==> src/rtl/pipe_skid_reg.sv <==
// Two-entry pipeline skid register with synchronous flush and flushed-entry counter.
// The main register drives out_data; the skid register catches one extra entry
// so in_ready can come straight from a flop without losing data under backpressure.

// Property checker: watches the observable handshake and data-stability rules.
module pipe_skid_reg_chk #(
  parameter int unsigned       DATA_W  = 64,
  parameter logic [DATA_W-1:0] RST_VAL = {DATA_W{1'b0}}
) (
  input logic              clk,
  input logic              reset,
  input logic              flush,
  input logic              in_ready,
  input logic              out_valid,
  input logic              out_ready,
  input logic [DATA_W-1:0] out_data,
  input logic [1:0]        occupancy
);

  // Occupancy never encodes more than two held entries.
  a_occ_range: assert property (@(posedge clk) disable iff (!reset)
    occupancy != 2'd3);

  // out_valid mirrors a non-zero occupancy.
  a_valid_occ: assert property (@(posedge clk) disable iff (!reset)
    out_valid == (occupancy != 2'd0));

  // Empty output always presents the reset value.
  a_empty_data: assert property (@(posedge clk) disable iff (!reset)
    !out_valid |-> (out_data == RST_VAL));

  // A full block never advertises readiness.
  a_full_not_ready: assert property (@(posedge clk) disable iff (!reset)
    (occupancy == 2'd2) |-> !in_ready);

  // A stalled valid output holds until the consumer takes it or a flush.
  a_hold_stall: assert property (@(posedge clk) disable iff (!reset)
    (out_valid && !out_ready && !flush) |=> (out_valid && $stable(out_data)));

endmodule

module pipe_skid_reg #(
  parameter int unsigned       DATA_W  = 64,
  parameter logic [DATA_W-1:0] RST_VAL = {DATA_W{1'b0}},
  parameter int unsigned       CNT_W   = 8
) (
  input  logic              clk,
  input  logic              reset,
  input  logic              in_valid,
  output logic              in_ready,
  input  logic [DATA_W-1:0] in_data,
  output logic              out_valid,
  input  logic              out_ready,
  output logic [DATA_W-1:0] out_data,
  input  logic              flush,
  output logic [1:0]        occupancy,
  output logic [CNT_W-1:0]  flush_cnt
);

  typedef enum logic [1:0] {
    ST_EMPTY = 2'd0,
    ST_ONE   = 2'd1,
    ST_TWO   = 2'd2
  } state_e;

  // Saturating add of a small discard count onto the flush counter.
  function automatic logic [CNT_W-1:0] sat_add(
    input logic [CNT_W-1:0] a,
    input logic [1:0]       b
  );
    logic [CNT_W+1:0] sum;
    sum = {2'b00, a} + {{CNT_W{1'b0}}, b};
    if (sum > {2'b00, {CNT_W{1'b1}}}) begin
      sat_add = {CNT_W{1'b1}};
    end else begin
      sat_add = sum[CNT_W-1:0];
    end
  endfunction

  state_e              r_state;
  logic [DATA_W-1:0]   r_main;
  logic [DATA_W-1:0]   r_skid;
  logic                r_main_vld;
  logic                r_skid_vld;
  logic                r_in_ready;
  logic [CNT_W-1:0]    r_flush_cnt;

  state_e              w_state_nxt;
  logic [DATA_W-1:0]   w_main_nxt;
  logic [DATA_W-1:0]   w_skid_nxt;
  logic                w_in_fire;
  logic                w_out_fire;
  logic [1:0]          w_occ;
  logic [1:0]          w_flush_add;
  logic [CNT_W-1:0]    w_flush_cnt_nxt;

  // Outputs come straight from flops; occupancy is decoded from the two valid bits.
  assign in_ready  = r_in_ready;
  assign out_valid = r_main_vld;
  assign out_data  = r_main;
  assign w_occ     = {r_skid_vld, r_main_vld & ~r_skid_vld};
  assign occupancy = w_occ;
  assign flush_cnt = r_flush_cnt;

  // Next-state and next-data decode; flush overrides every handshake.
  always_comb begin
    w_in_fire   = in_valid & r_in_ready;
    w_out_fire  = r_main_vld & out_ready;
    w_state_nxt = r_state;
    w_main_nxt  = r_main;
    w_skid_nxt  = r_skid;
    if (flush) begin
      w_state_nxt = ST_EMPTY;
      w_main_nxt  = RST_VAL;
      w_skid_nxt  = RST_VAL;
    end else begin
      case (r_state)
        ST_EMPTY: begin
          if (w_in_fire) begin
            w_state_nxt = ST_ONE;
            w_main_nxt  = in_data;
          end else begin
            w_state_nxt = ST_EMPTY;
          end
        end
        ST_ONE: begin
          if (w_in_fire && w_out_fire) begin
            w_state_nxt = ST_ONE;
            w_main_nxt  = in_data;
          end else if (w_in_fire) begin
            w_state_nxt = ST_TWO;
            w_skid_nxt  = in_data;
          end else if (w_out_fire) begin
            w_state_nxt = ST_EMPTY;
            w_main_nxt  = RST_VAL;
          end else begin
            w_state_nxt = ST_ONE;
          end
        end
        ST_TWO: begin
          // in_ready is low here, so only the output side can move.
          if (w_out_fire) begin
            w_state_nxt = ST_ONE;
            w_main_nxt  = r_skid;
            w_skid_nxt  = RST_VAL;
          end else begin
            w_state_nxt = ST_TWO;
          end
        end
        default: begin
          w_state_nxt = ST_EMPTY;
          w_main_nxt  = RST_VAL;
          w_skid_nxt  = RST_VAL;
        end
      endcase
    end
  end

  // Discard count for a flush: held entries minus one that leaves in the same edge.
  always_comb begin
    w_flush_add     = w_occ - {1'b0, w_out_fire};
    w_flush_cnt_nxt = r_flush_cnt;
    if (flush) begin
      w_flush_cnt_nxt = sat_add(r_flush_cnt, w_flush_add);
    end else begin
      w_flush_cnt_nxt = r_flush_cnt;
    end
  end

  // State register with the per-register valid bits derived from the next state.
  always_ff @(posedge clk or negedge reset) begin
    if (!reset) begin
      r_state    <= ST_EMPTY;
      r_main_vld <= 1'b0;
      r_skid_vld <= 1'b0;
    end else begin
      r_state    <= w_state_nxt;
      r_main_vld <= (w_state_nxt != ST_EMPTY);
      r_skid_vld <= (w_state_nxt == ST_TWO);
    end
  end

  // Payload registers: main feeds out_data, skid holds the overflow entry.
  always_ff @(posedge clk or negedge reset) begin
    if (!reset) begin
      r_main <= RST_VAL;
      r_skid <= RST_VAL;
    end else begin
      r_main <= w_main_nxt;
      r_skid <= w_skid_nxt;
    end
  end

  // Registered ready: low through reset, then high unless the next state is full.
  always_ff @(posedge clk or negedge reset) begin
    if (!reset) begin
      r_in_ready <= 1'b0;
    end else begin
      r_in_ready <= (w_state_nxt != ST_TWO);
    end
  end

  // Flushed-entry counter; reset clears it, flush adds with saturation.
  always_ff @(posedge clk or negedge reset) begin
    if (!reset) begin
      r_flush_cnt <= {CNT_W{1'b0}};
    end else begin
      r_flush_cnt <= w_flush_cnt_nxt;
    end
  end

  pipe_skid_reg_chk #(
    .DATA_W  (DATA_W),
    .RST_VAL (RST_VAL)
  ) u_chk (
    .clk       (clk),
    .reset     (reset),
    .flush     (flush),
    .in_ready  (in_ready),
    .out_valid (out_valid),
    .out_ready (out_ready),
    .out_data  (out_data),
    .occupancy (occupancy)
  );

endmodule

==> config.mk <==
export PLATFORM = ihp-sg13g2
export DESIGN_NAME = pipe_skid_reg
export DESIGN_NICKNAME = d
export VERILOG_FILES = /design/src/rtl/pipe_skid_reg.sv
export SDC_FILE = /design/constraint.sdc
export NUM_CORES = 1
export LEC_CHECK = 0
export ABC_CLOCK_PERIOD_IN_PS = 1300
export BUFFER_PORTS_ARGS = -buffer_cell sg13g2_buf_2
export CAP_MARGIN = 20
export CORE_MARGIN = 20
export CORE_UTILIZATION = 31
export CTS_CLUSTER_SIZE = 5
export DETAILED_ROUTE_END_ITERATION = 10
export GPL_TIMING_DRIVEN = 0
export SYNTH_ARGS = -nofsm -noshare
export SYNTH_HDL_FRONTEND = slang
export SYNTH_SLANG_ARGS = --single-unit
==> constraint.sdc <==
create_clock -name clk -period 1.3 [get_ports clk]
set_clock_uncertainty 0.1 [all_clocks]
set_input_delay 0.26 -clock clk [delete_from_list [all_inputs] [get_ports clk]]
set_output_delay 0.26 -clock clk [all_outputs]
set_load 0.05 [all_outputs]
Word level (Yosys, flattened, before mapping)

Index checks and enable logic that the tools add are counted.

Bits of input ports: 69
Logic and storage cells: 48
Latch bits: 0
RAM bits: 0
Register bits after elaboration: 141
Memories: 0
Output and inout port bits: 76
Memory bits (read-only): 0

Shift operators: 0
Add/sub/neg operators: 2
Equal/unequal tests: 11
Magnitude comparators: 1
$mul: 0
Div/mod/pow operators: 0
Bitwise logic cells: 4
Muxes and demuxes: 18
Reduce and logical (&&, ||, !) cells: 5

Operators with widths:

| cell                                                 | count |
|---|---|
| two-way mux 64 bit                                   | 8 |
| case mux 64 bit (3 select lines)                     | 2 |
| inequality test 3 bit (second input constant)        | 4 |
| adder 8 x 2 -> 9 bit                                 | 1 |
| > comparator 9 x 8 -> 1 bit (second input constant)  | 1 |
| two-way mux 2 bit                                    | 4 |
| two-way mux 8 bit                                    | 1 |
| inequality test 4 bit (second input constant)        | 2 |
| AND reduction 4 bit                                  | 2 |
| case mux 2 bit (3 select lines)                      | 1 |
| equality test 2 bit (second input constant)          | 2 |
| inequality test 2 bit (second input constant)        | 2 |
| bitwise AND 1 bit                                    | 3 |
| equality test 2 x 1 -> 1 bit (second input constant) | 1 |
| zero test 2 bit                                      | 1 |
| two-way mux 1 bit                                    | 2 |
| nonzero test 2 bit                                   | 1 |
| subtractor 2 x 1 -> 2 bit                            | 1 |
| logical AND 1 bit                                    | 1 |
| inverter 1 bit                                       | 1 |

Logic depth before layout (Yosys ltp)

Gate-level depths: netlist of run 1.

Depth after elaboration: 7
Depth in mapped cells: 9
Mapped depth without buffers: 5

Worst setup path before layout of run 1

No wires, ideal clock.

Kind: register to register
Start: register r_main_vld, in the netlist out_valid
End: register r_main[52], in the netlist out_data[52]
Library setup time: 119 ps
Slack: -394 ps
Arrival time: 1475 ps
Buffers on the path: 3
Data required time: 1081 ps
Period minus slack after synthesis: 1694 ps
Cell stages (with the launch flop): 9
Cells stage by stage: dfrbpq_1 -> buf_8 -> nor2b_1 -> and3_1 -> buf_4 -> buf_8 -> a22oi_1 -> nor2_1 -> mux2_2

Longest elaborated chain between the ends: 5
Elaborated cells on any way between the ends: 9
Classes of those cells: eq/ne (3); mux (3); bitwise (1); reduce/logical (2)

RTL lines:

| item                             | RTL line | RTL |
|---|---|---|
| start, declared                  | 83       | `logic r_main_vld;` |
| start signal, assigned           | 178      | `r_main_vld <= (w_state_nxt != ST_EMPTY);` |
| bitwise AND 1 bit *              | 108      | `w_out_fire = r_main_vld & out_ready;` |
| logical AND 1 bit                | 127      | `if (w_in_fire && w_out_fire) begin` |
| two-way mux 64 bit               | 127      |  |
| case mux 64 bit (3 select lines) | 117      | `case (r_state)` |
| two-way mux 64 bit               | 112      | `if (flush) begin` |
| end signal, assigned             | 189      | `r_main <= w_main_nxt;` |
| end, declared                    | 81       | `logic [DATA_W-1:0] r_main;` |

Mark *: on every way between the ends. The rest lies on a longest branch, timed or not.
A chain may end at the register's enable or synchronous reset.

Worst setup path after layout of run 1

Start: register r_main_vld, in the netlist out_valid
End: register r_main[41], in the netlist out_data[41]

The elaborated chain is that of the path after synthesis.

==> run metrics, run 1 <==
status finished with violations; violated checks fanout limit, setup timing; routed vias/inst roughly 6; syn_nets slightly below 800; Synth area leaders dfrbpq_1 52%, mux2_1 14%, nand2_1 7.5%; Area Overhead vs Synth 50.1%; DRC viols 0; antenna-violating nets left 0; CTS tree done; Seq cells post-synth 140; Power Total between 10 and 15 mW; Boundary Pins ~150; Fill cells about 2400; DRT iter0 DRCs between 200 and 300; # Taps 0; most frequent cells after synthesis 140 x dfrbpq_1, 136 x nand2_1, 104 x mux2_1, 72 x o21ai_1, 69 x nor2_1; sw frac 23.0%; Rel. slew slack about nine tenths; Worst-Skew Late Latency between 0.3 and 0.4 ns; Critical Path Sink Type flop; Final Hold Viols 0; global-route wire length before repair ~53000 microns; Worst-path clk slew 0.03 ns; CP max FO 8; WP data required 1.45 ns; Syn Area/Cell around 19 sq um; GRT overflow 0; gpl congestion about 0.52; Routed WL 36400 microns; Via Count ~6600; max_cap viols 0; Detailed Routing Iterations Pass 1 4; Row Count between 50 and 60; vias in the first global route between 7000 and 8000; CP Data Arrival Time around 1.5 ns; gr usage total about 7.8%; WHS 0.0295 ns; clock sinks 140; Starting Density roughly a third; area share of the largest cell type after synthesis about half; total core area approximately 41000 sq um; total of warnings raised by yosys 1; Syn Inst Count 714; clock share of power 35.7%; leading area contributor after synthesis dfrbpq_1; Synth cell types 27; Pint 11.5 mW; setup TNS -0.0767 ns; pins over their fanout limit 1; share of cells above drive strength 1 between 30% and 40%; port bufs 142; synthesized area ~13000 sq um; Tmin final around 1.3 ns; Slew Viols, Final 0; RSZ-0062 raised after global routing yes; Final Cell Area roughly 20000 sq um; die area 60800 sq um; Hold Path Class input port to flop; Clock Path Buffers 3; diode count 0; htree depth 5; Routed wire per std cell 33.0 microns; final setup vio count 8; Slew @ Worst Pin between 0.2 and 0.3 ns; final core occ 48.1%; Die Ht between 200 and 250 microns; CTS buffer count 49; setup ws final -0.0163 ns; Cell Area, Placed between 15000 and 20000 sq um; Crit Path Category flop to flop; Logic pwr share 19.9%; Fmax about 0.76 GHz; die width 247 microns; count leader, synth dfrbpq_1; VDD IR-drop max 0.0352 V; Pwr Density 754 nW/um^2; R2R Setup Slk -0.02 ns; NumNets Final approximately 1200; post-DP HPWL 26900 microns; Synth Flop Type dfrbpq_1; Seq/Total Area, Yosys 51.8%; leakage 1540 nW; crit start category flop; CTS Root Cell buf_8; Psw roughly 3.4 mW; pin count of the biggest net entering global routing 17; Tcrit/Tclk final 101%; initial antenna violation count 0; Seq pwr share between 40 and 50%
## state kept, by name, indices dropped and copies added (netlist names)
name / flops
r_skid_vld: 1
out_data: 64
r_state: 1
out_valid: 1
flush_cnt: 8
in_ready: 1
r_skid: 64
## cell families (layout without fill, tap and decap cells)
family	after synthesis	in the layout	share of synthesized area [%]
compound gates	171	171	13.0
buf+inv	66	452	6.97
xor+xnor	3	3	0.329
mux	109	109	15.0
simple gates	225	225	12.9
flops	140	140	51.8
## what timing repair did
action,in CTS,in global routing
hold buffers,64,0
endpoints found under the hold margin,65,0
pin swaps,8,18
gates resized for setup,126,125
setup endpoints to repair,146,131
setup buffers,21,22
## cell type report
class / count / area (sq um) / area share, %
clock inverters: 12 / 65.3 / 0.329
flip-flops and latches: 140 / 6860 / 34.5
repair buffers: 329 / 4580 / 23.1
clock buffers: 50 / 1510 / 7.61
plain buffers: 58 / 1180 / 5.95
multi-input cells: 508 / 5650 / 28.4
inverters: 3 / 16.3 / 0.0822
## through the flow
step,instances,worst slack (ns)
4_1_cts,1081,-0.0232
5_1_grt,1100,-0.0895
6_report,1100,-0.0163
3_3_place_gp,856,-1.13
2_1_floorplan,714,-0.0895
3_5_place_dp,937,-0.858
## critical path: stages, from the launching register on
cell	delay [ns]
dfrbpq_2	0.21
nand2_2	0.08
mux2_1	0.13
o21ai_1	0.12
buf_8	0.12
buf_16	0.07
buf_16	0.07
buf_16	0.07
buf_16	0.07
mux2_1	0.15
## power groups by stage
| stage | registers (mW) | logic, mW | clock network [mW] |
|---|---|---|---|
| 2_1_floorplan | 7.24 | 0.931 | 0 |
| 3_3_place_gp | 6.68 | 2.24 | 0 |
| 3_5_place_dp | 6.67 | 2.35 | 0 |
| 4_1_cts | 6.64 | 2.72 | 5.38 |
| 5_1_grt | 6.69 | 3.18 | 5.60 |
| 6_report | 6.65 | 2.99 | 5.34 |
## final timing paths
path | from | to | cells after the start
worst min register to register | r_skid[59]$_DFFE_PN0P_ | r_skid[59]$_DFFE_PN0P_ | 2
worst max register to register | out_valid$_DFF_PN0_ | out_data[41]$_DFFE_PN0P_ | 9
min in group asynchronous | reset | out_data[62]$_DFFE_PN0P_ | 3
worst max-delay path | out_valid$_DFF_PN0_ | out_data[41]$_DFFE_PN0P_ | 9
worst min-delay path | out_ready | r_skid_vld$_DFF_PN0_ | 3
max in group asynchronous | reset | flush_cnt[0]$_DFFE_PN0P_ | 5
## routing by layer
metal   global-route usage [%]  share of wire (%)  wire length (microns)  vias up
Metal5                       0              0.044                     16        -
Metal4                   0.143                1.7                    601        2
Metal3                    12.6                 44                  16000       96
Metal2                    19.0                 54                  19700     3081
Metal1                       -                  -                      -     3381
## cell usage in the layout (no fill, tap or decap), drive strengths merged
master | synthesis | final
dfrbpq | 140 | 140
xor2 | 1 | 1
o21ai | 72 | 72
a21oi | 31 | 31
nand2 | 138 | 138
nor2 | 69 | 69
and4 | 1 | 1
and2 | 3 | 3
a21o | 3 | 3
mux2 | 109 | 109
nor4 | 1 | 1
dlygate4sd3 | 0 | 64
a22oi | 65 | 65
nand2b | 1 | 1
inv | 3 | 15
xnor2 | 2 | 2
buf | 63 | 373
nand3b | 1 | 1
nand3 | 5 | 5
and3 | 3 | 3
nor2b | 3 | 3
Power figures use the tool's default switching activity.
==> run 2, diff against run 1 <==
- CTS_CLUSTER_SIZE: 5 -> 6
- MAX_ROUTING_LAYER: not set -> Metal4
==> run 2 against run 1 <==
  * Final cell count rose by 0.36%
  * Critical path type unchanged
  * Hold slack gained 0.0053 ns
  * Via count barely moved
  * Final area down 0.74%
  * Total power is 0.22% lower
  * Global-route usage is 3.0 points higher
  * Wire length up 0.24%
  * The run still ends with fanout limit, setup timing unresolved
  * Largest cell class unchanged
  * Non-clock buffer count up 4
  * Clock power about the same
  * Sequential share of layout area up 0.26 points
  * Clock-buffer cell count did not move
  * Flip-flop and latch count unchanged
==> run metrics, run 2 (same netlist as run 1, synthesis figures left out) <==
status finished with violations; violated checks fanout limit, setup timing; RSZ-0062 raised after global routing yes; Tmin final roughly 1.3 ns; most common cell after layout, fill and taps aside buf_2; Slew Viols, Final 0; die area ~61000 sq um; Routed wire per std cell between 30 and 40 microns; Worst-path clk slew roughly 0.030 ns; Final Hold Viols 0; crit start category flop; Die Ht 247 microns; post-DP HPWL ~27000 microns; clock sinks 140; GRT overflow 0; R2R Setup Slk -0.02 ns; pre-CTS worst setup slack -0.858 ns; diode count 0; global-route wire length before repair ~53000 microns; Crit Path Category flop to flop; NumNets Final roughly 1200; leakage between 1500 and 2000 nW; DRT iter0 DRCs between 300 and 400; Starting Density roughly a third; CP max FO 8; Rel. slew slack 89.6%; busiest grt layer Metal2; WP data required roughly 1.5 ns; share of cells above drive strength 1 between 30% and 40%; vias in the first global route 7069; # Taps 0; commonest non-fill, non-tap cells in the layout 169 x buf_2, 137 x dfrbpq_1, 104 x mux2_1; Worst-Skew Late Latency approximately 0.37 ns; CTS tree done; CP Data Arrival Time around 1.5 ns; Fill cells 2364; final setup vio count 8; VDD IR-drop max about 0.034 V; DRC viols 0; pins over their fanout limit 1; Tcrit/Tclk final 101%; die width ~250 microns; register area 6860 sq um; multi-input gate area in the final layout 5640 sq um; pin count of the biggest net entering global routing 17; setup ws final -0.0153 ns; grt Metal2 use 18.9%; final core occ between 40% and 50%; GR Layer Usage Metal3 12.6%; non-filler cells, final around 1100; Boundary Pins 145; Hold Path Class input port to flop; port bufs 142; CTS buffer count 49; Critical Path Sink Type flop; gpl congestion around 0.64; Routed WL 36400 microns; Detailed Routing Iterations Pass 1 4; routed vias/inst between 5 and 6; setup TNS -0.0663 ns; Row Count 53; total core area 41400 sq um; initial antenna violation count 0; htree depth 5; Area Overhead vs Synth 49.0%; Slew @ Worst Pin between 0.2 and 0.3 ns; antenna-violating nets left 0; GR Util Metal4 less than 1%; Via Count 6557; Pwr Density between 700 and 800 nW/um^2; placed cells between 900 and 1000; CTS Root Cell buf_8; Clock Path Buffers 3; max_cap viols 0; gr usage total a little over a tenth; Fmax approximately 0.76 GHz
-- run 2: repair_timing --
action,in CTS,in global routing
hold endpoints to repair,65,0
hold buffers,64,0
pin swaps,8,18
setup buffers,21,26
gates resized for setup,126,119
endpoints found under the setup margin,146,131
-- run 2: final timing paths --
path,to,startpoint,depth (start not counted)
min reg2reg,r_skid[43]$_DFFE_PN0P_,r_skid[43]$_DFFE_PN0P_,2
max in group asynchronous,flush_cnt[0]$_DFFE_PN0P_,reset,5
max,out_data[41]$_DFFE_PN0P_,out_valid$_DFF_PN0_,9
max reg2reg,out_data[41]$_DFFE_PN0P_,out_valid$_DFF_PN0_,9
min,r_skid_vld$_DFF_PN0_,out_ready,3
min in group asynchronous,out_data[62]$_DFFE_PN0P_,reset,3
-- run 2: critical path, cell delays in order, from the launching register on --
cell and delay [ns]:
dfrbpq_2 0.21, nand2_2 0.08, mux2_1 0.13, o21ai_1 0.13, buf_8 0.12, buf_16 0.07
buf_16 0.07, buf_16 0.07, buf_16 0.07, mux2_1 0.15
-- run 2: metrics by stage --
stage	hold WS, ns	cell area [sq um]	power, mW
final	0.0348	19700	15.0
after global routing	0.0263	19700	15.4
after CTS	0.0141	18600	14.7
after detailed placement	0.176	15100	9.03
after global placement	0.171	14600	8.92
after floorplan	0.162	13300	8.17
-- run 2: power breakdown --
part           switching [mW]  total, mW  internal [mW]
clock                    1.67       5.35           3.68
sequential              0.192       6.65           6.46
combinational            1.58       2.95           1.37
-- run 2: cell type report --
cell class                      count  area share (%)
Sequential cell                   140            34.8
Multi-Input combinational cell    508            28.6
Timing Repair Buffer              333            22.5
Clock buffer                       50            7.66
Buffer                             58            5.96
Clock inverter                     12           0.331
Inverter                            3          0.0828
-- run 2: routing by layer --
metal	wire, microns	vias to the layer above
Metal3	15900	95
Metal4	765	0
Metal5	0	-
Metal1	-	3392
Metal2	19800	3070
==> run 3, diff against run 2 <==
- CAP_MARGIN: 20 -> not set
- PLACE_DENSITY: not set -> 0.62
- SKIP_CTS_REPAIR_TIMING: not set -> 1
==> run 3 against run 2 <==
  * Largest cell class unchanged
  * Die area stayed put
  * Register-to-register slack got worse by 0.098 ns
  * Worst setup slack got worse by 0.098 ns
  * Core utilization grew 1.2 points
  * The run still ends with fanout limit, setup timing unresolved
  * First-iteration DRC count decreased by 29%
  * Sequential power is essentially flat
  * Via count rose by 0.55%
  * Combinational power increased by 5%
==> run metrics, run 3 (same netlist as run 1, synthesis figures left out) <==
RSZ-0062 raised after global routing yes; Hold Path Class input port to flop; Crit path max-delay family buffers and inverters; placed cells around 940; Critical Path Sink Type flop; Final Hold Viols 0; Fmax between 0.7 and 0.8 GHz; Crit Path Category flop to flop; non-filler cells, final approximately 1100; Die Ht roughly 250 microns; VDD IR-drop max 0.0136 V; WHS 0.0159 ns; die area 60800 sq um; CP max FO 6; Tmin final ~1.4 ns; Worst-Skew Late Latency about 0.38 ns; routed vias/inst ~5.9; final setup vio count between 90 and 100; Area Overhead vs Synth 52.8%; DRT iter0 DRCs between 200 and 250; Slew Viols, Final 0; Buf/Inv on CP 5; NumNets Final ~1200; CTS tree done; gr usage total approximately 10%; pin count of the biggest net entering global routing 17; Tcrit/Tclk final 109%; global-route wire length before repair between 50000 and 60000 microns; diode count 0; Via Count 6593; setup ws final -0.114 ns; Routed WL roughly 36000 microns; Power Total 15.1 mW; initial antenna violation count 0; crit start category flop; total core area around 41000 sq um; Starting Density 32.0%; CTS Root Cell buf_8; Fill cells 2272; antenna-violating nets left 0; CTS buffer count between 40 and 50; Largest stage delay, worst path 0.20 ns; Clock Path Buffers 3; gpl congestion about 0.65; die width 247 microns; # Taps 0; post-DP HPWL 26600 microns; Worst-path clk slew about 0.030 ns; Detailed Routing Iterations Pass 1 4; pins over their fanout limit 1; status finished with violations; htree depth 5; Slowest cell on crit path mux2_2; DRC viols 0; Routed wire per std cell approximately 33 microns; leakage about 1500 nW; Pwr Density about 740 nW/um^2; port bufs roughly 140; Slew @ Worst Pin ~0.27 ns; CP Data Arrival Time 1.57 ns; setup TNS -5.25 ns; violated checks fanout limit, setup timing; max_cap viols 0; Row Count between 50 and 60; WP data required between 1 and 1.5 ns; Boundary Pins between 100 and 150; clock sinks 140; Rel. slew slack 89.4%; cells along the critical path buf_8, nand2_2, mux2_1, o21ai_1, buf_8, buf_16, buf_16, buf_1, mux2_2; vias in the first global route 6800; share of cells above drive strength 1 between 30% and 40%; GRT overflow 0; commonest non-fill, non-tap cells in the layout 173 x buf_2, 138 x dfrbpq_1, 104 x mux2_1; most common cell after layout, fill and taps aside buf_2
## run 3: cell types whose count changed in the layout (fill, tap and decap cells not counted), moves of 3 or more
cell     change
buf_16      +12
buf_2        +4
buf_1        -3
nand2_1      +3
nand2_2      -3
## run 3: layout make-up
type	count	area (sq um)	area share [%]
Inverter	3	16.3	0.0807
Timing Repair Buffer	341	4840	23.9
Sequential cell	140	6860	33.9
Buffer	61	1290	6.39
Clock buffer	49	1500	7.44
Multi-Input combinational cell	508	5640	27.9
Clock inverter	12	65.3	0.323
## run 3: worst min-delay path: stages
cell and delay (ns):
buf_2 0.07, nand2_1 0.04, o21ai_1 0.07
## run 3: metal layers
layer	wire, microns	track usage (%)	vias to the layer above
Metal4	715	0.107	0
Metal3	16100	12.4	100
Metal1	-	-	3404
Metal5	0	-	-
Metal2	19600	17.7	3089
## run 3: path summary, 6_finish.rpt
kind	start	endpoint	slack, ns	cells past startpoint
setup / recovery	out_valid$_DFF_PN0_	out_data[51]$_DFFE_PN0P_	-0.11	9
hold / removal	in_data[48]	r_skid[48]$_DFFE_PN0P_	0.02	3
setup reg to reg	out_valid$_DFF_PN0_	out_data[51]$_DFFE_PN0P_	-0.11	9
hold reg to reg	r_skid[9]$_DFFE_PN0P_	r_skid[9]$_DFFE_PN0P_	0.18	2
max in group asynchronous	reset	r_skid[38]$_DFFE_PN0P_	0.18	5
min in group asynchronous	reset	out_data[47]$_DFFE_PN0P_	0.31	3
## run 3: per-stage QoR
stage	util (%)	worst slack (ns)	area (sq um)
after CTS	40.4	-0.823	16700
after global placement	35.2	-1.18	14600
after detailed placement	36.6	-0.810	15200
after global routing	48.9	-0.150	20200
final	48.9	-0.114	20200
after floorplan	-	-0.0895	13300
## run 3: power breakdown
| group | switching, mW | internal, mW |
|---|---|---|
| registers | 0.182 | 6.46 |
| logic | 1.61 | 1.48 |
| clock network | 1.65 | 3.67 |
